==> src/rtl/obi_buffered_cut_pkg.sv <==
// Shared OBI configuration and default channel/bundle types for the buffered cut.
// Callers with their own channel structs pass them in through the type parameters.
package obi_buffered_cut_pkg;

  localparam int unsigned ObiAddrWidth = 32;
  localparam int unsigned ObiDataWidth = 32;
  localparam int unsigned ObiBeWidth   = ObiDataWidth / 8;

  // Bus configuration; UseRReady says whether the subordinate port carries rready.
  typedef struct packed {
    logic       UseRReady;
    logic [7:0] AddrWidth;
    logic [7:0] DataWidth;
  } obi_cfg_t;

  localparam obi_cfg_t ObiDefaultConfig = '{
    UseRReady: 1'b0,
    AddrWidth: 8'(ObiAddrWidth),
    DataWidth: 8'(ObiDataWidth)
  };

  // Default A channel payload.
  typedef struct packed {
    logic [ObiAddrWidth-1:0] addr;
    logic                    we;
    logic [ObiBeWidth-1:0]   be;
    logic [ObiDataWidth-1:0] wdata;
  } obi_def_a_chan_t;

  // Default R channel payload.
  typedef struct packed {
    logic [ObiDataWidth-1:0] rdata;
    logic                    err;
  } obi_def_r_chan_t;

  // Request bundle; rready is present but only honoured when UseRReady is set.
  typedef struct packed {
    obi_def_a_chan_t a;
    logic            req;
    logic            rready;
  } obi_def_req_t;

  // Response bundle.
  typedef struct packed {
    obi_def_r_chan_t r;
    logic            gnt;
    logic            rvalid;
  } obi_def_rsp_t;

endpackage

==> src/rtl/obi_buffered_cut_fifo.sv <==
// Registered-output FIFO (no fall-through) used for both the A and R channels.
// A push into a full FIFO and a pop from an empty FIFO are silently ignored.
module obi_buffered_cut_fifo #(
  parameter int unsigned Depth      = 2,
  parameter type         dtype_t    = logic,
  parameter int unsigned UsageWidth = $clog2(Depth + 1)
) (
  input  logic                  clk_i,
  input  logic                  rst_ni,
  input  logic                  i_push,
  input  dtype_t                i_data,
  output logic                  o_full,
  input  logic                  i_pop,
  output dtype_t                o_data,
  output logic                  o_empty,
  output logic [UsageWidth-1:0] o_usage
);

  localparam int unsigned           PtrWidth  = (Depth > 1) ? $clog2(Depth) : 1;
  localparam logic [PtrWidth-1:0]   LastPtr   = PtrWidth'(Depth - 1);
  localparam logic [PtrWidth-1:0]   PtrOne    = PtrWidth'(1);
  localparam logic [UsageWidth-1:0] FullCount = UsageWidth'(Depth);
  localparam logic [UsageWidth-1:0] CountOne  = UsageWidth'(1);

  dtype_t                r_mem [Depth];
  logic [PtrWidth-1:0]   r_wrPtr;
  logic [PtrWidth-1:0]   r_rdPtr;
  logic [UsageWidth-1:0] r_count;
  logic                  w_doPush;
  logic                  w_doPop;

  // Pointers wrap at Depth so non-power-of-two depths work.
  function automatic logic [PtrWidth-1:0] nextPtr(input logic [PtrWidth-1:0] ptr);
    return (ptr == LastPtr) ? '0 : ptr + PtrOne;
  endfunction

  assign o_full   = (r_count == FullCount);
  assign o_empty  = (r_count == '0);
  assign w_doPush = i_push & ~o_full;
  assign w_doPop  = i_pop & ~o_empty;
  assign o_data   = r_mem[r_rdPtr];
  assign o_usage  = r_count;

  // Pointer and occupancy bookkeeping; reset empties the FIFO.
  always_ff @(posedge clk_i or negedge rst_ni) begin
    if (!rst_ni) begin
      r_wrPtr <= '0;
      r_rdPtr <= '0;
      r_count <= '0;
    end else begin
      if (w_doPush) r_wrPtr <= nextPtr(r_wrPtr);
      if (w_doPop)  r_rdPtr <= nextPtr(r_rdPtr);
      if (w_doPush && !w_doPop) begin
        r_count <= r_count + CountOne;
      end else if (w_doPop && !w_doPush) begin
        r_count <= r_count - CountOne;
      end
    end
  end

  // Storage needs no reset: the consumer only looks at it while non-empty.
  always_ff @(posedge clk_i) begin
    if (w_doPush) r_mem[r_wrPtr] <= i_data;
  end

endmodule

==> src/rtl/obi_credit_counter.sv <==
// Saturating up/down counter tracking transactions in flight through the cut.
// o_avail says another transaction may be issued without overrunning the limit.
module obi_credit_counter #(
  parameter int unsigned MaxCount = 2,
  parameter int unsigned CntWidth = $clog2(MaxCount + 1)
) (
  input  logic                clk_i,
  input  logic                rst_ni,
  input  logic                i_inc,
  input  logic                i_dec,
  output logic [CntWidth-1:0] o_count,
  output logic                o_avail
);

  localparam logic [CntWidth-1:0] MaxVal = CntWidth'(MaxCount);
  localparam logic [CntWidth-1:0] CntOne = CntWidth'(1);

  logic [CntWidth-1:0] r_count;
  logic                w_doInc;
  logic                w_doDec;

  assign o_avail = (r_count < MaxVal);
  assign o_count = r_count;
  assign w_doInc = i_inc & o_avail;
  assign w_doDec = i_dec & (r_count != '0);

  // Issue and retire in the same cycle leave the count unchanged.
  always_ff @(posedge clk_i or negedge rst_ni) begin
    if (!rst_ni) begin
      r_count <= '0;
    end else if (w_doInc && !w_doDec) begin
      r_count <= r_count + CntOne;
    end else if (w_doDec && !w_doInc) begin
      r_count <= r_count - CntOne;
    end
  end

  // Retiring with nothing in flight means the response path lost track.
  assert property (@(posedge clk_i) disable iff (!rst_ni) !(i_dec && (r_count == '0)));

  // Issuing without credit means the caller ignored o_avail.
  assert property (@(posedge clk_i) disable iff (!rst_ni) !(i_inc && !o_avail));

endmodule

==> src/rtl/obi_buffered_cut.sv <==
// Buffered OBI cut: request FIFO on A, response FIFO on R, and a credit counter
// that caps in-flight transactions at RspDepth so responses always have a slot.
module obi_buffered_cut
  import obi_buffered_cut_pkg::*;
#(
  parameter obi_cfg_t    ObiCfg       = ObiDefaultConfig,
  parameter type         obi_a_chan_t = obi_def_a_chan_t,
  parameter type         obi_r_chan_t = obi_def_r_chan_t,
  parameter type         obi_req_t    = obi_def_req_t,
  parameter type         obi_rsp_t    = obi_def_rsp_t,
  parameter int unsigned ReqDepth     = 2,
  parameter int unsigned RspDepth     = 2,
  parameter bit          MgrUseRReady = 1'b0,
  parameter int unsigned CntWidth     = $clog2(RspDepth + 1)
) (
  input  logic                           clk_i,
  input  logic                           rst_ni,
  input  obi_req_t                       sbr_port_req_i,
  output obi_rsp_t                       sbr_port_rsp_o,
  output obi_req_t                       mgr_port_req_o,
  input  obi_rsp_t                       mgr_port_rsp_i,
  output logic [CntWidth-1:0]            outstanding_o,
  output logic [$clog2(ReqDepth+1)-1:0]  req_fill_o
);

  localparam int unsigned ReqFillWidth = $clog2(ReqDepth + 1);

  logic                    w_reqFull;
  logic                    w_reqEmpty;
  logic                    w_reqPush;
  logic                    w_reqPop;
  obi_a_chan_t             w_reqHead;
  logic [ReqFillWidth-1:0] w_reqUsage;

  logic                    w_rspFull;
  logic                    w_rspEmpty;
  logic                    w_rspPush;
  logic                    w_rspPop;
  obi_r_chan_t             w_rspHead;
  logic [CntWidth-1:0]     w_rspUsage;

  logic                    w_creditAvail;
  logic [CntWidth-1:0]     w_outstanding;
  logic                    w_mgrReq;
  logic                    w_mgrRReady;
  logic                    w_rreadyEff;

  // Request side: accept while there is room, issue the head only with credit.
  assign w_reqPush = sbr_port_req_i.req & ~w_reqFull;
  assign w_mgrReq  = ~w_reqEmpty & w_creditAvail;
  assign w_reqPop  = w_mgrReq & mgr_port_rsp_i.gnt;

  // Response side: a downstream without rready is always accepted, credit
  // having already reserved the slot.
  assign w_mgrRReady = MgrUseRReady ? ~w_rspFull : 1'b1;
  assign w_rspPush   = mgr_port_rsp_i.rvalid & w_mgrRReady;
  assign w_rreadyEff = ObiCfg.UseRReady ? sbr_port_req_i.rready : 1'b1;
  assign w_rspPop    = ~w_rspEmpty & w_rreadyEff;

  obi_buffered_cut_fifo #(
    .Depth   (ReqDepth),
    .dtype_t (obi_a_chan_t)
  ) u_reqFifo (
    .clk_i   (clk_i),
    .rst_ni  (rst_ni),
    .i_push  (w_reqPush),
    .i_data  (sbr_port_req_i.a),
    .o_full  (w_reqFull),
    .i_pop   (w_reqPop),
    .o_data  (w_reqHead),
    .o_empty (w_reqEmpty),
    .o_usage (w_reqUsage)
  );

  obi_buffered_cut_fifo #(
    .Depth   (RspDepth),
    .dtype_t (obi_r_chan_t)
  ) u_rspFifo (
    .clk_i   (clk_i),
    .rst_ni  (rst_ni),
    .i_push  (w_rspPush),
    .i_data  (mgr_port_rsp_i.r),
    .o_full  (w_rspFull),
    .i_pop   (w_rspPop),
    .o_data  (w_rspHead),
    .o_empty (w_rspEmpty),
    .o_usage (w_rspUsage)
  );

  obi_credit_counter #(
    .MaxCount (RspDepth),
    .CntWidth (CntWidth)
  ) u_credit (
    .clk_i   (clk_i),
    .rst_ni  (rst_ni),
    .i_inc   (w_reqPop),
    .i_dec   (w_rspPop),
    .o_count (w_outstanding),
    .o_avail (w_creditAvail)
  );

  // Upstream response; payload forced to zero while nothing is buffered.
  always_comb begin
    sbr_port_rsp_o        = '0;
    sbr_port_rsp_o.gnt    = ~w_reqFull;
    sbr_port_rsp_o.rvalid = ~w_rspEmpty;
    sbr_port_rsp_o.r      = w_rspEmpty ? '0 : w_rspHead;
  end

  // Downstream request; the head stays put until granted, so a and req are stable.
  always_comb begin
    mgr_port_req_o        = '0;
    mgr_port_req_o.req    = w_mgrReq;
    mgr_port_req_o.a      = w_reqEmpty ? '0 : w_reqHead;
    mgr_port_req_o.rready = w_mgrRReady;
  end

  assign outstanding_o = w_outstanding;
  assign req_fill_o    = w_reqUsage;

  // Buffered responses can never exceed what has been issued and not delivered.
  assert property (@(posedge clk_i) disable iff (!rst_ni) w_rspUsage <= w_outstanding);

  // A downstream that cannot be stalled must never find the buffer full.
  if (!MgrUseRReady) begin : gNoStallCheck
    assert property (@(posedge clk_i) disable iff (!rst_ni)
                     !(mgr_port_rsp_i.rvalid && w_rspFull));
  end

endmodule

==> config.mk <==
export PLATFORM = ihp-sg13g2
export DESIGN_NAME = obi_buffered_cut
export DESIGN_NICKNAME = d
export VERILOG_FILES = /design/src/rtl/obi_buffered_cut_pkg.sv /design/src/rtl/obi_buffered_cut_fifo.sv /design/src/rtl/obi_credit_counter.sv /design/src/rtl/obi_buffered_cut.sv
export SDC_FILE = /design/constraint.sdc
export NUM_CORES = 1
export LEC_CHECK = 0
export BUFFER_PORTS_ARGS = -buffer_cell sg13g2_buf_2
export CELL_PAD_IN_SITES_DETAIL_PLACEMENT = 1
export CELL_PAD_IN_SITES_GLOBAL_PLACEMENT = 1
export CORE_MARGIN = 24
export CORE_UTILIZATION = 45
export CTS_CLUSTER_DIAMETER = 60
export DETAILED_ROUTE_END_ITERATION = 7
export GPL_TIMING_DRIVEN = 0
export HOLD_SLACK_MARGIN = 0.06
export PLACE_DENSITY_LB_ADDON = 0.1
export SLEW_MARGIN = 20
export SYNTH_ARGS = -nofsm -noshare
export SYNTH_HDL_FRONTEND = slang
export SYNTH_SLANG_ARGS = --single-unit
==> constraint.sdc <==
create_clock -name clk_i -period 1.19 [get_ports clk_i]
set_input_delay 0.0595 -clock clk_i [delete_from_list [all_inputs] [get_ports clk_i]]
set_output_delay 0.0595 -clock clk_i [all_outputs]
set_load 0.005 [all_outputs]
==> ihp-sg13g2_excerpts/config.mk <==
# From ihp-sg13g2/config.mk (excerpt)
# The design's config.mk overrides what is set with ?=.
export DONT_USE_CELLS += \
sg13g2_lgcp_1 \
sg13g2_sighold \
sg13g2_slgcp_1 \
sg13g2_dfrbp_2
export CORE_MARGIN ?= 17.5
export PLACE_DENSITY ?= 0.65
export MIN_ROUTING_LAYER    ?= Metal2
export MAX_ROUTING_LAYER    ?= Metal5
==> ihp-sg13g2_excerpts/tech.lef <==
# From ihp-sg13g2/lef/sg13g2_tech.lef (excerpt)
LAYER Metal1
  TYPE ROUTING ;
  DIRECTION HORIZONTAL ;
  PITCH 0.42 ;
  WIDTH 0.16 ;
END Metal1
LAYER Metal2
  TYPE ROUTING ;
  DIRECTION VERTICAL ;
  PITCH 0.48 ;
  WIDTH 0.20 ;
END Metal2
LAYER Metal3
  TYPE ROUTING ;
  DIRECTION HORIZONTAL ;
  PITCH 0.42 ;
  WIDTH 0.20 ;
END Metal3
LAYER Metal4
  TYPE ROUTING ;
  DIRECTION VERTICAL ;
  PITCH 0.48 ;
  WIDTH 0.20 ;
END Metal4
LAYER Metal5
  TYPE ROUTING ;
  DIRECTION HORIZONTAL ;
  PITCH 0.42 ;
  WIDTH 0.20 ;
END Metal5
# From ihp-sg13g2/lef/sg13g2_stdcell.lef (excerpt)
SITE CoreSite
  CLASS CORE ;
  SIZE 0.48 BY 3.78 ;
END CoreSite
==> ihp-sg13g2_excerpts/setRC.tcl <==
# From ihp-sg13g2/setRC.tcl (excerpt)
# Resistance in kohm and capacitance in pF, per um of wire. Final timing uses extracted values instead.
set_layer_rc -layer Metal2 -resistance 2.53519E-03 -capacitance 1.69121E-04
set_layer_rc -layer Metal3 -resistance 1.54329E-03 -capacitance 1.82832E-04
set_layer_rc -layer Metal4 -resistance 6.31424E-04 -capacitance 1.66454E-04
set_layer_rc -layer Metal5 -resistance 6.84051E-04 -capacitance 8.57431E-05
set_wire_rc -signal -resistance 2.07259E-03 -capacitance 1.73072E-04
set_wire_rc -clock -resistance 2.48603E-03 -capacitance 1.44812E-04
==> ihp-sg13g2_excerpts/cells.lib <==
/* Excerpt of the cell library that the flow read, with its values unchanged. Cells: for some kinds
   of gate, the type with the most instances after synthesis of the first run. It also covers part
   of the worst setup path after synthesis of the first run. Delay tables are given for some arcs of
   that path. Of an arc's conditions, only those that set its delay on the path are kept. Other
   cells, attributes and tables are omitted. */
/* ihp-sg13g2/lib/sg13g2_stdcell_typ_1p20V_25C.lib */
library (sg13g2_stdcell_typ_1p20V_25C) {
  delay_model : table_lookup;
  capacitive_load_unit (1,pf);
  leakage_power_unit : "1pW";
  time_unit : "1ns";
  voltage_unit : "1V";
  nom_temperature : 25;
  nom_voltage : 1.2;
  operating_conditions (sg13g2_stdcell_typ_1p20V_25C) {
    process : 1;
    temperature : 25;
    voltage : 1.2;
  }
  lu_table_template (TIMING_DELAY_7x7ds1) {
    variable_1 : input_net_transition;
    variable_2 : total_output_net_capacitance;
  }
  cell (sg13g2_a21oi_1) {
    area : 9.072;
    cell_leakage_power : 114.477;
    pin (Y) {
      direction : "output";
      function : "!((A1*A2)+B1)";
    }
    pin (A1) {
      direction : "input";
      capacitance : 0.00301392;
    }
    pin (A2) {
      direction : "input";
      capacitance : 0.00304949;
    }
    pin (B1) {
      direction : "input";
      capacitance : 0.00287829;
    }
  }
  cell (sg13g2_buf_1) {
    area : 7.2576;
    cell_leakage_power : 110.317;
    pin (X) {
      direction : "output";
      function : "A";
    }
    pin (A) {
      direction : "input";
      capacitance : 0.00226339;
    }
  }
  cell (sg13g2_dfrbpq_1) {
    area : 48.9888;
    cell_leakage_power : 510.516;
    pin (Q) {
      direction : "output";
      function : "IQ";
    }
    pin (CLK) {
      direction : "input";
      capacitance : 0.00276968;
    }
    pin (D) {
      direction : "input";
      capacitance : 0.00141962;
    }
    pin (RESET_B) {
      direction : "input";
      capacitance : 0.00508666;
    }
    ff (IQ,IQN) {
      clear : "RESET_B'";
      clocked_on : "CLK";
      next_state : "D";
    }
  }
  cell (sg13g2_mux2_1) {
    area : 18.144;
    cell_leakage_power : 246.339;
    pin (X) {
      direction : "output";
      function : "(!S*A0)+(S*A1)";
      timing () {
        related_pin : "S";
        timing_sense : negative_unate;
        timing_type : combinational;
        when : "(A0 * !A1)";
        cell_fall (TIMING_DELAY_7x7ds1) {
          index_1 ("0.0186, 0.0966, 0.174, 0.3294, 0.6408, 1.263, 2.5074");
          index_2 ("0.001, 0.0234, 0.039, 0.0648, 0.108, 0.18, 0.3");
          values ( \
            "0.138607, 0.204684, 0.240811, 0.299048, 0.395457, 0.555442, 0.821987", \
            "0.171992, 0.237997, 0.274246, 0.332492, 0.428918, 0.58914, 0.855724", \
            "0.193266, 0.259153, 0.295551, 0.353757, 0.450214, 0.610351, 0.876965", \
            "0.223782, 0.289763, 0.326061, 0.384371, 0.480781, 0.640974, 0.90745", \
            "0.268417, 0.334422, 0.370815, 0.429111, 0.525507, 0.685743, 0.952196", \
            "0.330238, 0.396961, 0.433315, 0.491585, 0.588106, 0.748273, 1.01484", \
            "0.412935, 0.481315, 0.517845, 0.576458, 0.672935, 0.833431, 1.0999" \
          );
        }
      }
    }
    pin (A0) {
      direction : "input";
      capacitance : 0.00278055;
    }
    pin (A1) {
      direction : "input";
      capacitance : 0.00288461;
    }
    pin (S) {
      direction : "input";
      capacitance : 0.00505031;
    }
  }
  cell (sg13g2_nand2_1) {
    area : 7.2576;
    cell_leakage_power : 81.2456;
    pin (Y) {
      direction : "output";
      function : "!(A*B)";
    }
    pin (A) {
      direction : "input";
      capacitance : 0.00288593;
    }
    pin (B) {
      direction : "input";
      capacitance : 0.00297812;
    }
  }
  cell (sg13g2_nor2_2) {
    area : 10.8864;
    pin (Y) {
      direction : "output";
      function : "!(A+B)";
      timing () {
        related_pin : "B";
        timing_sense : negative_unate;
        timing_type : combinational;
        cell_rise (TIMING_DELAY_7x7ds1) {
          index_1 ("0.0186, 0.0966, 0.174, 0.3294, 0.6408, 1.263, 2.5074");
          index_2 ("0.001, 0.0234, 0.039, 0.0648, 0.108, 0.18, 0.3");
          values ( \
            "0.0310609, 0.0993172, 0.144975, 0.219761, 0.344584, 0.552478, 0.899323", \
            "0.0515849, 0.133242, 0.179925, 0.255235, 0.380412, 0.588677, 0.935714", \
            "0.062146, 0.161613, 0.212425, 0.289809, 0.415365, 0.623506, 0.970105", \
            "0.0767924, 0.204997, 0.266687, 0.354271, 0.486423, 0.696637, 1.04305", \
            "0.0960221, 0.26652, 0.346924, 0.456857, 0.612191, 0.839146, 1.19266", \
            "0.121341, 0.34647, 0.454533, 0.599503, 0.797765, 1.07213, 1.46405", \
            "0.153764, 0.45101, 0.594452, 0.790402, 1.05603, 1.41106, 1.90204" \
          );
        }
      }
    }
    pin (A) {
      direction : "input";
      capacitance : 0.00580332;
    }
    pin (B) {
      direction : "input";
      capacitance : 0.00560432;
    }
  }
}
Word-level counts from Yosys, hierarchy flattened
Memories as Yosys holds them, arrays and structs flattened. Index checks and enable logic that the tools add are counted.

Register bits after elaboration: 10. Memory bits (writable): 204. Bits of input ports: 108. Output and inout bits: 110. Logic and storage cells: 67. Memories: 2.

Memories: u_reqFifo.r_mem (depth 2, bits a word 69, rd ports 1, clocked after Yosys merged registers in 0, wr ports 1, RTL line obi_buffered_cut_fifo.sv:25) `dtype_t r_mem [Depth];`; u_rspFifo.r_mem (depth 2, bits a word 33, rd ports 1, clocked after Yosys merged registers in 0, wr ports 1, RTL line obi_buffered_cut_fifo.sv:25).

$add $sub $neg: 10. Order comparisons: 1. Equal/unequal tests: 2. Muxes and demuxes: 16. Bitwise gates (word level): 12. Reduce and logical (&&, ||, !) cells: 17.

Operators with widths (number): 2-to-1 mux 69 bit (1); 2-to-1 mux 33 bit (1); 2-to-1 mux 2 bit (6); bitwise AND 1 bit (8); 2-to-1 mux 1 bit (8); nonzero test 2 bit (4); adder 2 x 1 -> 2 bit, second input constant (3); logical AND 1 bit (6); subtractor 2 x 1 -> 2 bit, second input constant (3); logical NOT 1 bit (5); adder 1 bit, second input constant (4); equality test 2 bit, second input constant (2); logical NOT 2 bit (2); NOT 1 bit (4); less-than comparator 2 bit, second input constant (1).

Logic depth before layout (Yosys ltp)
Gate-level depths: netlist of the first run.

Word-level depth: 9. Depth in mapped cells: 8. Gate-level depth less buffers: 4.

Cells and area by module
A second synthesis of the first run with hierarchy kept.

Cell total of the unflattened synthesis: 734. Area, all modules: 18621.1 µm².

Modules (own cells, without submodules): obi_buffered_cut_fifo at u_reqFifo (instances 1, cells each 398, area an instance 11546.8 µm², seq. area each 6956.4 µm²); obi_buffered_cut_fifo at u_rspFifo (instances 1, cells each 202, area an instance 5604.7 µm², seq. area each 3429.2 µm²); obi_buffered_cut (instances 1, cells each 123, area an instance 1277.3 µm², seq. area each 0.0 µm²); obi_credit_counter (instances 1, cells each 11, area an instance 192.3 µm², seq. area each 98.0 µm²).

Least setup slack after synthesis of the first run
No wires, ideal clock.

Path type: reg2reg. Start point: register u_reqFifo.r_count[0] (netlist: u_reqFifo.o_usage[0]). End point: memory u_reqFifo.r_mem[0][10] in the netlist's numbering. Setup time: 122 ps. Data arrival time: 919 ps. Data required time: 1068 ps. Setup slack: 149 ps. Stages on the path, launching flop included: 9. Path buffers: 4. Clock period less this slack: 1041 ps. Cells stage by stage: dfrbpq_1 buf_16 nand2b_2 nand2_2 nor2_2 buf_8 buf_16 buf_16 mux2_1.

RTL lines: start, declared (RTL line obi_buffered_cut_fifo.sv:28) `logic [UsageWidth-1:0] r_count;`; start signal, assigned (RTL line obi_buffered_cut_fifo.sv:54) `r_count <= r_count + CountOne;`; start signal, assigned (RTL line obi_buffered_cut_fifo.sv:56) `r_count <= r_count - CountOne;`; end, declared (RTL line obi_buffered_cut_fifo.sv:25).

Cells and area after synthesis of the first run, for the excerpt's cell types
Instances and area: dfrbpq_1 (number 214, area 10483.6 µm²); mux2_1 (number 196, area 3556.2 µm²); nand2_1 (number 106, area 769.3 µm²); a21oi_1 (number 105, area 952.6 µm²); buf_1 (number 31, area 225.0 µm²); nor2_2 (number 1, area 10.9 µm²); other types (19) (number 178, area 2168.1 µm²); total (number 831, area 18165.7 µm²).

Worst setup path after synthesis of the first run, arc by arc
No wires, ideal clock.

Path type: reg2reg. Launch clock arrival: 0.0000 ns.

Arcs: dfrbpq_1 (pins CLK to Q, edges rise to rise, input transition 0.0000 ns, fanout 2, load 0.0223 pF, cell delay 0.2094 ns, output arrival 0.2094 ns); buf_16 (pins A to X, edges rise to rise, input transition 0.0990 ns, fanout 7, load 0.0201 pF, cell delay 0.0982 ns, output arrival 0.3076 ns); nand2b_2 (pins A_N to Y, edges rise to rise, input transition 0.0228 ns, fanout 3, load 0.0140 pF, cell delay 0.0895 ns, output arrival 0.3971 ns); nand2_2 (pins B to Y, edges rise to fall, input transition 0.0463 ns, fanout 2, load 0.0105 pF, cell delay 0.0637 ns, output arrival 0.4608 ns); nor2_2 (pins B to Y, edges fall to rise, input transition 0.0455 ns, fanout 1, load 0.0087 pF, cell delay 0.0632 ns, output arrival 0.5240 ns); buf_8 (pins A to X, edges rise to rise, input transition 0.0580 ns, fanout 6, load 0.0609 pF, cell delay 0.0986 ns, output arrival 0.6226 ns); buf_16 (pins A to X, edges rise to rise, input transition 0.0448 ns, fanout 10, load 0.0632 pF, cell delay 0.0810 ns, output arrival 0.7036 ns); buf_16 (pins A to X, edges rise to rise, input transition 0.0307 ns, fanout 10, load 0.0510 pF, cell delay 0.0717 ns, output arrival 0.7753 ns); mux2_1 (pins S to X, edges rise to fall, input transition 0.0271 ns, fanout 1, load 0.0014 pF, cell delay 0.1435 ns, output arrival 0.9189 ns).

Data arrival time: 0.9189 ns. Data required time: 1.0684 ns. Setup slack: 0.1495 ns.

==> flow_summary_export.csv, run 1 <==
group,metric,value,unit
global_route,congestion_overflow_gr,0,
clock_tree,clk_latency,0.29,ns
sta,slew_margin_rel,90.18,%
critical_path,worst-r2r-cell-count,10,
critical_path,timing.rr.end,"u_reqFifo.r_mem[0][12]$_DFFE_PP_",
min_path,hold_path_end,"u_rspFifo.o_usage[1]$_DFFE_PN0P_",
floorplanning,die-width,248.9,um
drt,via_count,7729,
critical_path,worstReg2RegStart,"u_reqFifo.o_usage[1]$_DFFE_PN0P_",
critical_path,critical_path.max_stage_delay,0.21,ns
floorplanning,dieHeight,248.9,um
floorplanning,placeableCoreArea,39440,um2
pwr,power.share.clock,20.0,%
floorplanning,die-area,61960,um2
floorplanning,number_of_placed_i_o_pins,218,
placed_design,place.port_buffers,214,
clock_tree,cts.path.max_buffers,3,
layout,num_antenna_cells,0,
clock_tree,tritoncts,"done",
clock_tree,cts-root-buf,"sg13g2_buf_8",
critical_path,end_kind,"output port",
drt,drt-total-wl,46.21,mm
critical_path,reg2reg_setup_slack,0.06,ns
min_path,min-delay-start,"u_rspFifo.o_usage[0]$_DFFE_PN0P_",
synthesis,synth_area,18170,um2
critical_path,timing.critical_path.cells,"buf_8 -> buf_16 -> buf_16 -> buf_16 -> nand2b_1 -> a21oi_1 -> buf_2",
pwr,power.density,1332,nW/um2
synthesis,ys.warnings.count,1,
drt,wirelength_metal2,27.24,mm
synthesis,synth_area_leader_cell,"sg13g2_dfrbpq_1",
sta,hold_viol_final,0,
synthesis,synth_most_common_cell,"sg13g2_dfrbpq_1",
sta,tightestPinTransition,0.2462,ns
layout,drive_above_1_share,30.40,%
layout,area_growth,49.62,%
drt,routedWlPerCell,31.29,um
synthesis,synth_ff_type,"sg13g2_dfrbpq_1",
placed_design,dpl.cell_count,1303,
min_path,timing.hold.worst_path_depth,1,
critical_path,critical-path-slowest-cell,"sg13g2_dfrbpq_2",
sta,report.final.setup_viol,1,
pwr,p_sw_share,24.64,%
pwr,worst_ir_drop_vdd,0.07260,V
placed_design,gp_congestion,0.5429,
clock_tree,cts_buffers,41,
drt,initialDrtViolationCount,331,
drt,final_antenna_net_count,0,
drt,drt_first_pass_iters,4,
critical_path,crit_type,"reg2out",
sta,layout_min_cycle_time,1.209,ns
status,status,"finished, violations left",
critical_path,crit_top_cell,"sg13g2_buf_16",
critical_path,critical_path_arrival,1.15,ns
critical_path,cp_num_buf_inv,5,
pwr,total_leakage_power,896.4,nW
clock_tree,h-tree-depth,3,
layout,fillcell_total,2211,
drt,metal4_wirelength,570,um
critical_path,critical_path.max_fanout,8,
global_route,grt_start_max_net_pins,9,
synthesis,synth_seq_cells,214,
sta,timing.final.crit_share,101.6,%
synthesis,yosysUniqueCellTypes,25,
synthesis,postSynthAreaPerCell,21.86,um2
synthesis,synth.top_cells.by_area,"sg13g2_dfrbpq_1, sg13g2_mux2_1, sg13g2_a21oi_1",
floorplanning,num_rows,52,
critical_path,critPathRequiredTime,1.13,ns
critical_path,critPathTopFamily,"buffers and inverters",
run,max_cap_violations,0,
drt,routed-wl-metal3,18.41,mm
pwr,sequential_share_of_power,44.2,%
drt,route.detailed.drc,0,
pwr,p_int,27.27,mW
clock_tree,clkSlewWorstSetupHoldPaths,0.02,ns
global_route,initial_antenna_violation_count,0,
sta,fin_max_slew_vios,0,
global_route,vias_in_the_first_global_route,8564,
sta,clock.fmax,827.1,MHz
synthesis,synthDominantCellAreaShare,57.71,%
global_route,grt.total_usage,9.542,%
floorplanning,well_tap_cell_count,0,
critical_path,start_kind,"flip-flop",
pwr,share_comb_of_total_power,35.8,%
floorplanning,initial_utilization,46.06,%
synthesis,netlist_instances,831,
pwr,p_total,36.19,mW
clock_tree,numClockSinks,214,
layout,layout.cells.non_filler,1477,
placed_design,hpwl,31.87,mm
synthesis,post_synth_most_frequent_cells,"sg13g2_dfrbpq_1, sg13g2_mux2_1, sg13g2_nand2_1",
sta,layout_setup_ws,-0.01909,ns
global_route,global_route_wire_length_before_repair,67.04,mm
sta,worst_clock_skew,0.01007,ns
status,failed_checks,"negative setup slack",
pwr,net-switching-power,8.919,mW
min_path,hold_path_class,"reg2reg",
layout,num-nets-final,1568,
drt,post_drt_via_cell_ratio,5.233,
synthesis,synth.yosys.seq_area_share,57.71,%
sta,grt_setup_unrepaired,"yes",
sta,fanout_violations,0,
## power by group through the flow
stage / clock, mW / combinational, mW / sequential, mW
after floorplan: 0 / 6.41 / 15.5
after global placement: 0 / 9.54 / 15.8
after detailed placement: 0 / 10.1 / 16.0
after CTS: 7.25 / 12.2 / 16.0
after global routing: 7.59 / 14.0 / 16.3
final: 7.22 / 13.0 / 16.0
## flip-flops by register name, summed over array words and instances (netlist names)
name	cells
u_rspFifo.o_usage	2
u_credit.o_count	2
u_rspFifo.r_rdPtr	1
u_rspFifo.r_wrPtr	1
u_reqFifo.r_rdPtr	1
u_rspFifo.r_mem	66
u_reqFifo.o_usage	2
u_reqFifo.r_mem	138
u_reqFifo.r_wrPtr	1
## metal layers
layer   GRT usage [%]  up-vias  share of wire, %
Metal1              -     4075                 -
Metal2          25.30     3583                59
Metal3          13.93       71                40
Metal4         0.1679        0               1.2
Metal5              0        -                 0
## worst register-to-register path, stage delays in order (launching register included)
cell and delay [ns]:
sg13g2_dfrbpq_2 0.19, sg13g2_buf_8 0.08, sg13g2_nand2b_2 0.04, sg13g2_nand2_2 0.06, sg13g2_nor2_2 0.07, sg13g2_buf_8 0.11
sg13g2_buf_16 0.08, sg13g2_buf_16 0.07, sg13g2_buf_16 0.07, sg13g2_buf_16 0.07, sg13g2_mux2_1 0.16
## area by class of cell
cell class / instances / area [um2] / area share (%)
sequential: 214 / 10490 / 38.60
multi-input combinational: 547 / 6969 / 25.64
timing repair buffer: 389 / 5075 / 18.67
clock buffer: 46 / 1782 / 6.555
tie: 205 / 1488 / 5.474
buffer: 59 / 1259 / 4.633
clock inverter: 14 / 99.79 / 0.3672
inverter: 3 / 16.33 / 0.06008
## worst max path at each step
stage / start / cells after the start / slack [ns] / endpoint
CTS: u_reqFifo.r_rdPtr$_DFFE_PN0P_ / 7 / -0.05 / mgr_port_req_o[60]
finish: u_reqFifo.r_rdPtr$_DFFE_PN0P_ / 7 / -0.02 / mgr_port_req_o[49]
detailed placement: u_reqFifo.o_usage[0]$_DFFE_PN0P_ / 10 / -0.54 / u_reqFifo.r_mem[0][12]$_DFFE_PP_
global route: u_reqFifo.r_rdPtr$_DFFE_PN0P_ / 7 / -0.13 / mgr_port_req_o[49]
floorplan: u_reqFifo.o_usage[0]$_DFFE_PN0P_ / 8 / 0.15 / u_reqFifo.r_mem[0][10]$_DFFE_PP_
global placement: u_reqFifo.o_usage[0]$_DFFE_PN0P_ / 6 / 0.03 / mgr_port_req_o[66]
## through the flow
step | worst slack, ns | instance area (um2) | hold WS [ns] | setup TNS [ns] | util, %
after floorplan | 0.1495 | 19650 | 0.1563 | 0 | -
after global routing | -0.1267 | 27180 | 0.3071 | -2.563 | 68.92
final | -0.01909 | 27180 | 0.2942 | -0.01909 | 68.92
after detailed placement | -0.5441 | 21980 | 0.2460 | -25.77 | 55.73
after global placement | 0.03334 | 21590 | 0.2357 | 0 | 54.74
after CTS | -0.05066 | 26720 | 0.2964 | -0.1827 | 67.75
## cells in the final DEF, fill, tap and decap left out, types with 4 or more instances in the layout
master and n:
sg13g2_a21oi_1 61, sg13g2_a21oi_2 44, sg13g2_buf_1 19, sg13g2_buf_16 49, sg13g2_buf_2 234, sg13g2_buf_4 14
sg13g2_buf_8 72, sg13g2_dfrbpq_1 210, sg13g2_dfrbpq_2 4, sg13g2_dlygate4sd3_1 106, sg13g2_inv_1 10, sg13g2_inv_2 4
sg13g2_mux2_1 196, sg13g2_mux2_2 9, sg13g2_nand2_1 100, sg13g2_nand2_2 7, sg13g2_nand2b_1 102, sg13g2_nand2b_2 4
sg13g2_nor2_2 4, sg13g2_tiehi 205, sg13g2_xnor2_1 5
## what timing repair did
| action | 4_1_cts | 5_1_grt |
|---|---|---|
| endpoints found under the hold margin | 213 | 0 |
| resized for setup | 188 | 68 |
| hold buffers | 106 | 0 |
| setup endpoints to repair | 262 | 193 |
| gates cloned | 0 | 0 |
| setup buffers | 10 | 5 |
| pin swaps | 24 | 25 |
## logic make-up (layout without fill, tap and decap cells)
logic type	count (synthesis)	count (layout)	synth area share, %
simple gates	227	227	10.30
flops	214	214	57.71
compound gates	110	110	5.513
other cells	1	205	0.03995
mux	205	205	20.57
buf+inv	69	511	5.473
xor+xnor	5	5	0.3995
Note: power is estimated with default switching activity, not from simulation.
==> run 2: changes to the inputs <==
Settings changed: CORE_UTILIZATION 45 to 30.
==> run 2 against run 1 <==
Net effect: the flow still finishes with violations (negative setup slack); sequential share of layout area down 2.1 points; first-iteration DRC count down 45%; clock skew fell by 0.0025 ns; routed wire length decreased by 3.0%; hold slack got worse by 0.0070 ns; sequential cell count is the same; clock power rose by 18%; via count shrank 2.3%.
==> flow_summary_export.csv, run 2 (synthesis results as in run 1) <==
group,metric,value,unit
min_path,min-delay-start,"u_rspFifo.o_usage[0]$_DFFE_PN0P_",
pwr,p_int,29.52,mW
placed_design,place.port_buffers,214,
global_route,global_route_wire_length_before_repair,64.97,mm
placed_design,dp_slack,-0.6086,ns
sta,fanout_violations,0,
critical_path,critical_path_arrival,1.14,ns
sta,timing.final.crit_share,101.1,%
drt,via_count,7549,
sta,slew_margin_rel,89.62,%
floorplanning,die-width,294.1,um
critical_path,start_kind,"flip-flop",
global_route,congestion_overflow_gr,0,
critical_path,critPathRequiredTime,1.13,ns
floorplanning,initial_utilization,30.55,%
clock_tree,cts.path.max_buffers,3,
drt,post_drt_via_cell_ratio,4.976,
sta,grt_setup_unrepaired,"yes",
pwr,p_sw_share,23.85,%
layout,leading_cell_type_in_the_layout_fill_and_taps_excluded,"sg13g2_buf_2",
critical_path,end_kind,"output port",
critical_path,crit_top_cell,"sg13g2_buf_8",
layout,num_antenna_cells,0,
drt,initialDrtViolationCount,182,
placed_design,hpwl,33.10,mm
sta,fin_max_slew_vios,0,
min_path,timing.hold.worst_path_depth,1,
critical_path,timing.rr.end,"u_reqFifo.r_wrPtr$_DFFE_PN0P_",
run,max_cap_violations,0,
layout,largest_register_ff_count,138,
critical_path,worstReg2RegStart,"u_reqFifo.o_usage[1]$_DFFE_PN0P_",
critical_path,timing.critical_path.cells,"buf_8 -> buf_16 -> buf_2 -> buf_8 -> buf_8 -> nand2_1 -> a21oi_2 -> buf_2",
clock_tree,cts-root-buf,"sg13g2_buf_8",
drt,routedWlPerCell,29.54,um
sta,clock.fmax,830.8,MHz
drt,drt_first_pass_iters,4,
layout,layout_top_registers,"u_reqFifo.r_mem x138, u_rspFifo.r_mem x66",
floorplanning,placeableCoreArea,59450,um2
placed_design,gp_congestion,0.5083,
layout,layout.area.seq,10490,um2
pwr,power.share.clock,22.0,%
floorplanning,num_rows,64,
sta,fin_worst_hold_slack,0.2872,ns
drt,route.detailed.drc,0,
sta,report.final.setup_viol,5,
critical_path,worst-r2r-cell-count,13,
min_path,hold_path_end,"u_rspFifo.o_usage[1]$_DFFE_PN0P_",
global_route,initial_antenna_violation_count,0,
critical_path,critical_path.max_stage_delay,0.20,ns
drt,drt-total-wl,44.81,mm
critical_path,reg2reg_setup_slack,-0.01,ns
layout,area_growth,58.09,%
pwr,total_leakage_power,2099,nW
layout,mostFrequentLayoutCells,"sg13g2_buf_2, sg13g2_dfrbpq_1, sg13g2_tiehi",
sta,layout_setup_ws,-0.01359,ns
status,failed_checks,"negative setup slack",
pwr,share_comb_of_total_power,37.0,%
min_path,hold_path_class,"reg2reg",
critical_path,critPathTopFamily,"buffers and inverters",
sta,worst_clock_skew,0.007529,ns
critical_path,path_depth,8,
critical_path,crit_type,"reg2out",
layout,drive_above_1_share,34.28,%
floorplanning,well_tap_cell_count,0,
pwr,power.density,1350,nW/um2
floorplanning,number_of_placed_i_o_pins,218,
floorplanning,dieHeight,294.1,um
layout,area_occupied_by_multi_input_gates,7180,um2
clock_tree,h-tree-depth,3,
sta,layout_min_cycle_time,1.204,ns
pwr,net-switching-power,9.246,mW
critical_path,critical_path.max_fanout,8,
sta,hold_viol_final,0,
global_route,grt_start_max_net_pins,9,
pwr,worst_ir_drop_vdd,0.02306,V
critical_path,critical-path-slowest-cell,"sg13g2_dfrbpq_2",
clock_tree,clkSlewWorstSetupHoldPaths,0.02,ns
sta,tightestPinTransition,0.2602,ns
drt,final_antenna_net_count,0,
clock_tree,clk_latency,0.30,ns
clock_tree,tritoncts,"done",
critical_path,cp_num_buf_inv,6,
clock_tree,numClockSinks,214,
clock_tree,cts_buffers,44,
layout,fillcell_total,3698,
pwr,sequential_share_of_power,40.9,%
global_route,vias_in_the_first_global_route,8658,
floorplanning,die-area,86480,um2
status,status,"finished, violations left",
layout,num-nets-final,1600,
global_route,grt.total_usage,6.617,%
layout,largest-register,"u_reqFifo.r_mem",
-- run 2: cell types whose count changed in the layout (fill, tap and decap cells not counted), sizes merged --
| cell | before | now |
|---|---|---|
| buf | 388 | 426 |
| inv | 17 | 19 |
-- run 2: layer usage --
layer | routed length (um) | track usage (%)
Metal3 | 20090 | 11.08
Metal2 | 24670 | 15.84
Metal4 | 49 | 0
Metal5 | 0 | 0
-- run 2: worst max-delay path by stage --
stage	from	slack, ns	endpoint
6_report	u_reqFifo.r_rdPtr$_DFFE_PN0P_	-0.01	mgr_port_req_o[37]
5_1_grt	u_reqFifo.r_rdPtr$_DFFE_PN0P_	-0.12	mgr_port_req_o[57]
4_1_cts	u_reqFifo.r_rdPtr$_DFFE_PN0P_	-0.06	mgr_port_req_o[57]
3_5_place_dp	u_reqFifo.o_usage[0]$_DFFE_PN0P_	-0.61	u_reqFifo.r_mem[0][12]$_DFFE_PP_
3_3_place_gp	u_reqFifo.o_usage[0]$_DFFE_PN0P_	-0.09	mgr_port_req_o[3]
2_1_floorplan	u_reqFifo.o_usage[0]$_DFFE_PN0P_	0.15	u_reqFifo.r_mem[0][10]$_DFFE_PP_
-- run 2: worst register-to-register path, stage by stage (launching register included) --
cell and delay (ns):
sg13g2_dfrbpq_2 0.19, sg13g2_buf_8 0.07, sg13g2_nand2b_2 0.06, sg13g2_nand2_2 0.05
sg13g2_buf_1 0.08, sg13g2_buf_1 0.07, sg13g2_buf_1 0.07, sg13g2_buf_1 0.07
sg13g2_buf_1 0.07, sg13g2_buf_1 0.07, sg13g2_buf_1 0.07, sg13g2_buf_1 0.07
sg13g2_buf_2 0.07, sg13g2_xnor2_1 0.07
-- run 2: metrics by stage --
| stage | area (um2) | utilization [%] | instances | setup TNS, ns | power, mW |
|---|---|---|---|---|---|
| 6_report | 28720 | 48.30 | 1517 | -0.03770 | 38.77 |
| 5_1_grt | 28720 | 48.30 | 1517 | -3.310 | 40.72 |
| 4_1_cts | 27530 | 46.30 | 1495 | -0.8556 | 37.44 |
| 3_5_place_dp | 21980 | 36.97 | 1303 | -38.07 | 26.20 |
| 3_3_place_gp | 21590 | 36.31 | 1249 | -0.6914 | 25.70 |
| 2_1_floorplan | 19650 | - | 1035 | 0 | 21.93 |
-- run 2: repair_timing --
action,in CTS,in global routing
hold buffers,106,0
setup endpoints to repair,266,181
pin swaps,41,14
resized for setup,230,126
setup buffers,20,24
endpoints found under the hold margin,212,0
-- run 2: area by class of cell --
| cell class | instances | share of cell area, % |
|---|---|---|
| repair buffers | 417 | 19.92 |
| clock inverters | 16 | 0.3854 |
| inverters | 3 | 0.05686 |
| plain buffers | 60 | 5.294 |
| clock buffers | 55 | 7.626 |
| tie cells | 205 | 5.181 |
| flip-flops and latches | 214 | 36.54 |
| multi-input cells | 547 | 25.00 |
-- run 2: power groups by stage --
| stage | clock (mW) | combinational (mW) | sequential (mW) |
|---|---|---|---|
| 2_1_floorplan | 0 | 6.41 | 15.5 |
| 3_3_place_gp | 0 | 9.87 | 15.8 |
| 3_5_place_dp | 0 | 10.3 | 15.9 |
| 4_1_cts | 8.67 | 12.9 | 15.9 |
| 5_1_grt | 8.98 | 15.6 | 16.2 |
| 6_report | 8.54 | 14.4 | 15.9 |
==> run 3: changes to the inputs <==
Settings changed: ABC_AREA from default to 1, CAP_MARGIN from default to 20, GPL_TIMING_DRIVEN 0 to 1.
==> run 3 against run 2 <==
Net effect: the flow now finishes without violations; sequential power down 9%; largest power group unchanged; setup slack better by 0.089 ns; global-route usage decreased by 0.24 points; utilization decreased by 4.2 points; cell count grew 21%; largest cell class unchanged; die area rose by 2.5%.
==> flow_summary_export.csv, run 3 <==
group,metric,value,unit
sta,layout_min_cycle_time,1.115,ns
critical_path,timing.critical_path.cells,"inv_4 -> buf_16 -> buf_16 -> buf_8 -> nand2_2 -> a21oi_2 -> buf_2",
global_route,vias_in_the_first_global_route,10080,
clock_tree,cts.path.max_buffers,3,
critical_path,reg2reg_setup_slack,0.12,ns
sta,setup_tns,0,ns
drt,routed.top_layer,"Metal4",
synthesis,synthDominantCellAreaShare,56.06,%
min_path,timing.hold.worst_path_depth,2,
layout,mostFrequentLayoutCells,"sg13g2_nand2_1, sg13g2_buf_2, sg13g2_o21ai_1",
layout,area_occupied_by_multi_input_gates,6291,um2
placed_design,gp_congestion,0.5382,
layout,finish.instance_area,27040,um2
sta,layout_setup_ws,0.07537,ns
global_route,grt.total_usage,6.378,%
drt,via_count,8949,
placed_design,hpwl,33.55,mm
synthesis,synth_area,18700,um2
pwr,total_leakage_power,2201,nW
critical_path,critical-path-slowest-cell,"sg13g2_dfrbpq_2",
global_route,grt_start_max_net_pins,9,
critical_path,critPathTopFamily,"buffers and inverters",
global_route,global_route_wire_length_before_repair,66.98,mm
clock_tree,clkSlewWorstSetupHoldPaths,0.02,ns
layout,largest_register_ff_count,138,
drt,initialDrtViolationCount,245,
drt,drt-total-wl,43.71,mm
synthesis,postSynthAreaPerCell,16.05,um2
floorplanning,num_rows,65,
synthesis,largest_family_of_logic_cells_by_synthesized_area,"compound AO/OA/AOI/OAI gates",
layout,leading_cell_type_in_the_layout_fill_and_taps_excluded,"sg13g2_nand2_1",
layout,layout.area.seq,10490,um2
synthesis,synth.top_cells.by_area,"sg13g2_dfrbpq_1, sg13g2_nand2_1, sg13g2_o21ai_1",
drt,post_drt_via_cell_ratio,4.882,
critical_path,worst-r2r-cell-count,10,
synthesis,post_synth_xor_area_fraction,0.4657,%
global_route,initial_antenna_violation_count,0,
sta,tightestPinTransition,0.1902,ns
sta,grt_setup_unrepaired,"yes",
sta,fin_max_slew_vios,0,
synthesis,synth_seq_cells,214,
sta,hold_viol_final,0,
critical_path,end_kind,"output port",
sta,fin_worst_hold_slack,0.2799,ns
placed_design,dp_slack,-0.01639,ns
synthesis,synth_mux_area_share,0,%
synthesis,synth_compound_gate_area_share,16.49,%
critical_path,critical_path.max_fanout,7,
drt,drt_first_pass_iters,4,
floorplanning,number_of_placed_i_o_pins,218,
clock_tree,clk_latency,0.30,ns
min_path,hold_path_class,"reg2reg",
sta,slew_margin_rel,92.41,%
floorplanning,placeableCoreArea,61330,um2
layout,largest-register,"u_reqFifo.r_mem",
sta,clock.fmax,897.2,MHz
sta,report.final.setup_viol,0,
critical_path,critPathRequiredTime,1.13,ns
synthesis,synth_ff_type,"sg13g2_dfrbpq_1",
placed_design,place.port_buffers,215,
synthesis,yosysUniqueCellTypes,23,
synthesis,post_synth_and_or_nand_nor_area_fraction,14.87,%
clock_tree,cts_buffers,45,
run,max_cap_violations,0,
status,status,"complete, no violations",
clock_tree,h-tree-depth,3,
placed_design,place_area,22050,um2
critical_path,crit_top_cell,"sg13g2_buf_16",
sta,timing.final.crit_share,93.67,%
critical_path,worstReg2RegStart,"u_reqFifo.o_usage[0]$_DFFE_PN0P_",
floorplanning,well_tap_cell_count,0,
drt,wirelength_metal2,23.31,mm
layout,drive_above_1_share,25.15,%
pwr,power.density,1182,nW/um2
critical_path,critical_path_arrival,1.06,ns
layout,num_antenna_cells,0,
min_path,min-delay-start,"u_rspFifo.o_usage[0]$_DFFE_PN0P_",
clock_tree,cts-root-buf,"sg13g2_buf_8",
clock_tree,numClockSinks,214,
pwr,worst_ir_drop_vdd,0.03036,V
critical_path,cp_num_buf_inv,5,
layout,area_growth,44.60,%
synthesis,synth.yosys.seq_area_share,56.06,%
floorplanning,dieHeight,297.7,um
layout,num-nets-final,1917,
drt,metal4_wirelength,210,um
drt,final_antenna_net_count,0,
floorplanning,die-area,88610,um2
synthesis,synth_area_leader_cell,"sg13g2_dfrbpq_1",
global_route,congestion_overflow_gr,0,
critical_path,start_kind,"flip-flop",
min_path,hold_path_end,"u_rspFifo.o_usage[1]$_DFFE_PN0P_",
layout,fillcell_total,4210,
floorplanning,die-width,297.7,um
sta,worst_clock_skew,0.007998,ns
critical_path,timing.rr.end,"u_reqFifo.r_mem[1][67]$_DFFE_PP_",
drt,route.detailed.drc,0,
sta,fanout_violations,0,
critical_path,crit_type,"reg2out",
synthesis,netlist_instances,1165,
layout,layout_top_registers,"u_reqFifo.r_mem x138, u_rspFifo.r_mem x66",
drt,routed-wl-metal3,20.19,mm
drt,routedWlPerCell,23.85,um
pwr,p_total,31.97,mW
clock_tree,tritoncts,"done",
synthesis,synth_most_common_cell,"sg13g2_nand2_1",
critical_path,critical_path.max_stage_delay,0.24,ns
floorplanning,initial_utilization,30.49,%
synthesis,ys.warnings.count,1,
synthesis,post_synth_most_frequent_cells,"sg13g2_nand2_1, sg13g2_o21ai_1, sg13g2_dfrbpq_1",
-- run 3: cell count changes in the layout (fill, tap and decap cells not counted), moves of 31 or more --
cell and delta:
sg13g2_nand2_1 +252, sg13g2_o21ai_1 +234, sg13g2_buf_8 -31, sg13g2_mux2_1 -196, sg13g2_nand2b_1 -103, sg13g2_inv_1 +141
-- run 3: area by class of cell --
class	count	area share, %
flip-flops and latches	214	38.80
multi-input cells	721	23.26
repair buffers	477	21.26
clock buffers	51	7.669
tie cells	205	5.502
inverters	145	2.999
clock inverters	20	0.5099
-- run 3: worst reg2reg max path: cells and delay by family, from the launching register on --
kind | cells | stage delay (ns)
AOI/OAI and AO/OA | 1 | 0.06
buffers and inverters | 5 | 0.41
DFF | 1 | 0.21
and+or+nand+nor | 4 | 0.27
-- run 3: logic make-up after synthesis --
family                 Yosys count
AND/OR/NAND/NOR                375
buffers and inverters          229
XOR/XNOR                         6
other                            1
flip-flops                     214
AO/OA/AOI/OAI                  340
-- run 3: report_power, final --
| group | internal, mW | switching, mW | total (mW) |
|---|---|---|---|
| combinational | 4.48 | 4.79 | 9.27 |
| sequential | 13.6 | 0.940 | 14.5 |
| clock | 5.61 | 2.59 | 8.20 |
| total | 23.6 | 8.32 | 32.0 |
-- run 3: how the worst max path moves through the flow --
stage / start / to / slack [ns] / depth (start not counted)
2_1_floorplan: u_reqFifo.o_usage[0]$_DFFE_PN0P_ / u_reqFifo.r_mem[1][10]$_DFFE_PP_ / 0.27 / 9
3_3_place_gp: u_reqFifo.o_usage[0]$_DFFE_PN0P_ / mgr_port_req_o[45] / 0.03 / 5
3_5_place_dp: u_reqFifo.o_usage[0]$_DFFE_PN0P_ / mgr_port_req_o[47] / -0.02 / 5
4_1_cts: u_reqFifo.o_usage[0]$_DFFE_PN0P_ / mgr_port_req_o[5] / -0.04 / 6
5_1_grt: u_reqFifo.r_rdPtr$_DFFE_PN0P_ / mgr_port_req_o[55] / -0.04 / 7
6_report: u_reqFifo.r_rdPtr$_DFFE_PN0P_ / mgr_port_req_o[55] / 0.08 / 7
-- run 3: timing repair --
| action | CTS | global route |
|---|---|---|
| pin swaps | 2 | 10 |
| endpoints found under the setup margin | 95 | 107 |
| hold buffers | 106 | 0 |
| setup buffers | 5 | 8 |
| resized for setup | 75 | 102 |
| hold endpoints to repair | 212 | 0 |
-- run 3: layer usage --
metal   vias to the layer above  track usage (%)
Metal3                       28            11.01
Metal2                     3957            14.85
Metal5                        -                0
Metal4                        0                0
Metal1                     4964                -
-- run 3: stage by stage --
| step | utilization (%) | cells |
|---|---|---|
| after floorplan | - | 1369 |
| after global placement | 35.96 | 1644 |
| after detailed placement | 35.96 | 1644 |
| after CTS | 42.96 | 1825 |
| after global routing | 44.09 | 1833 |
| final | 44.09 | 1833 |
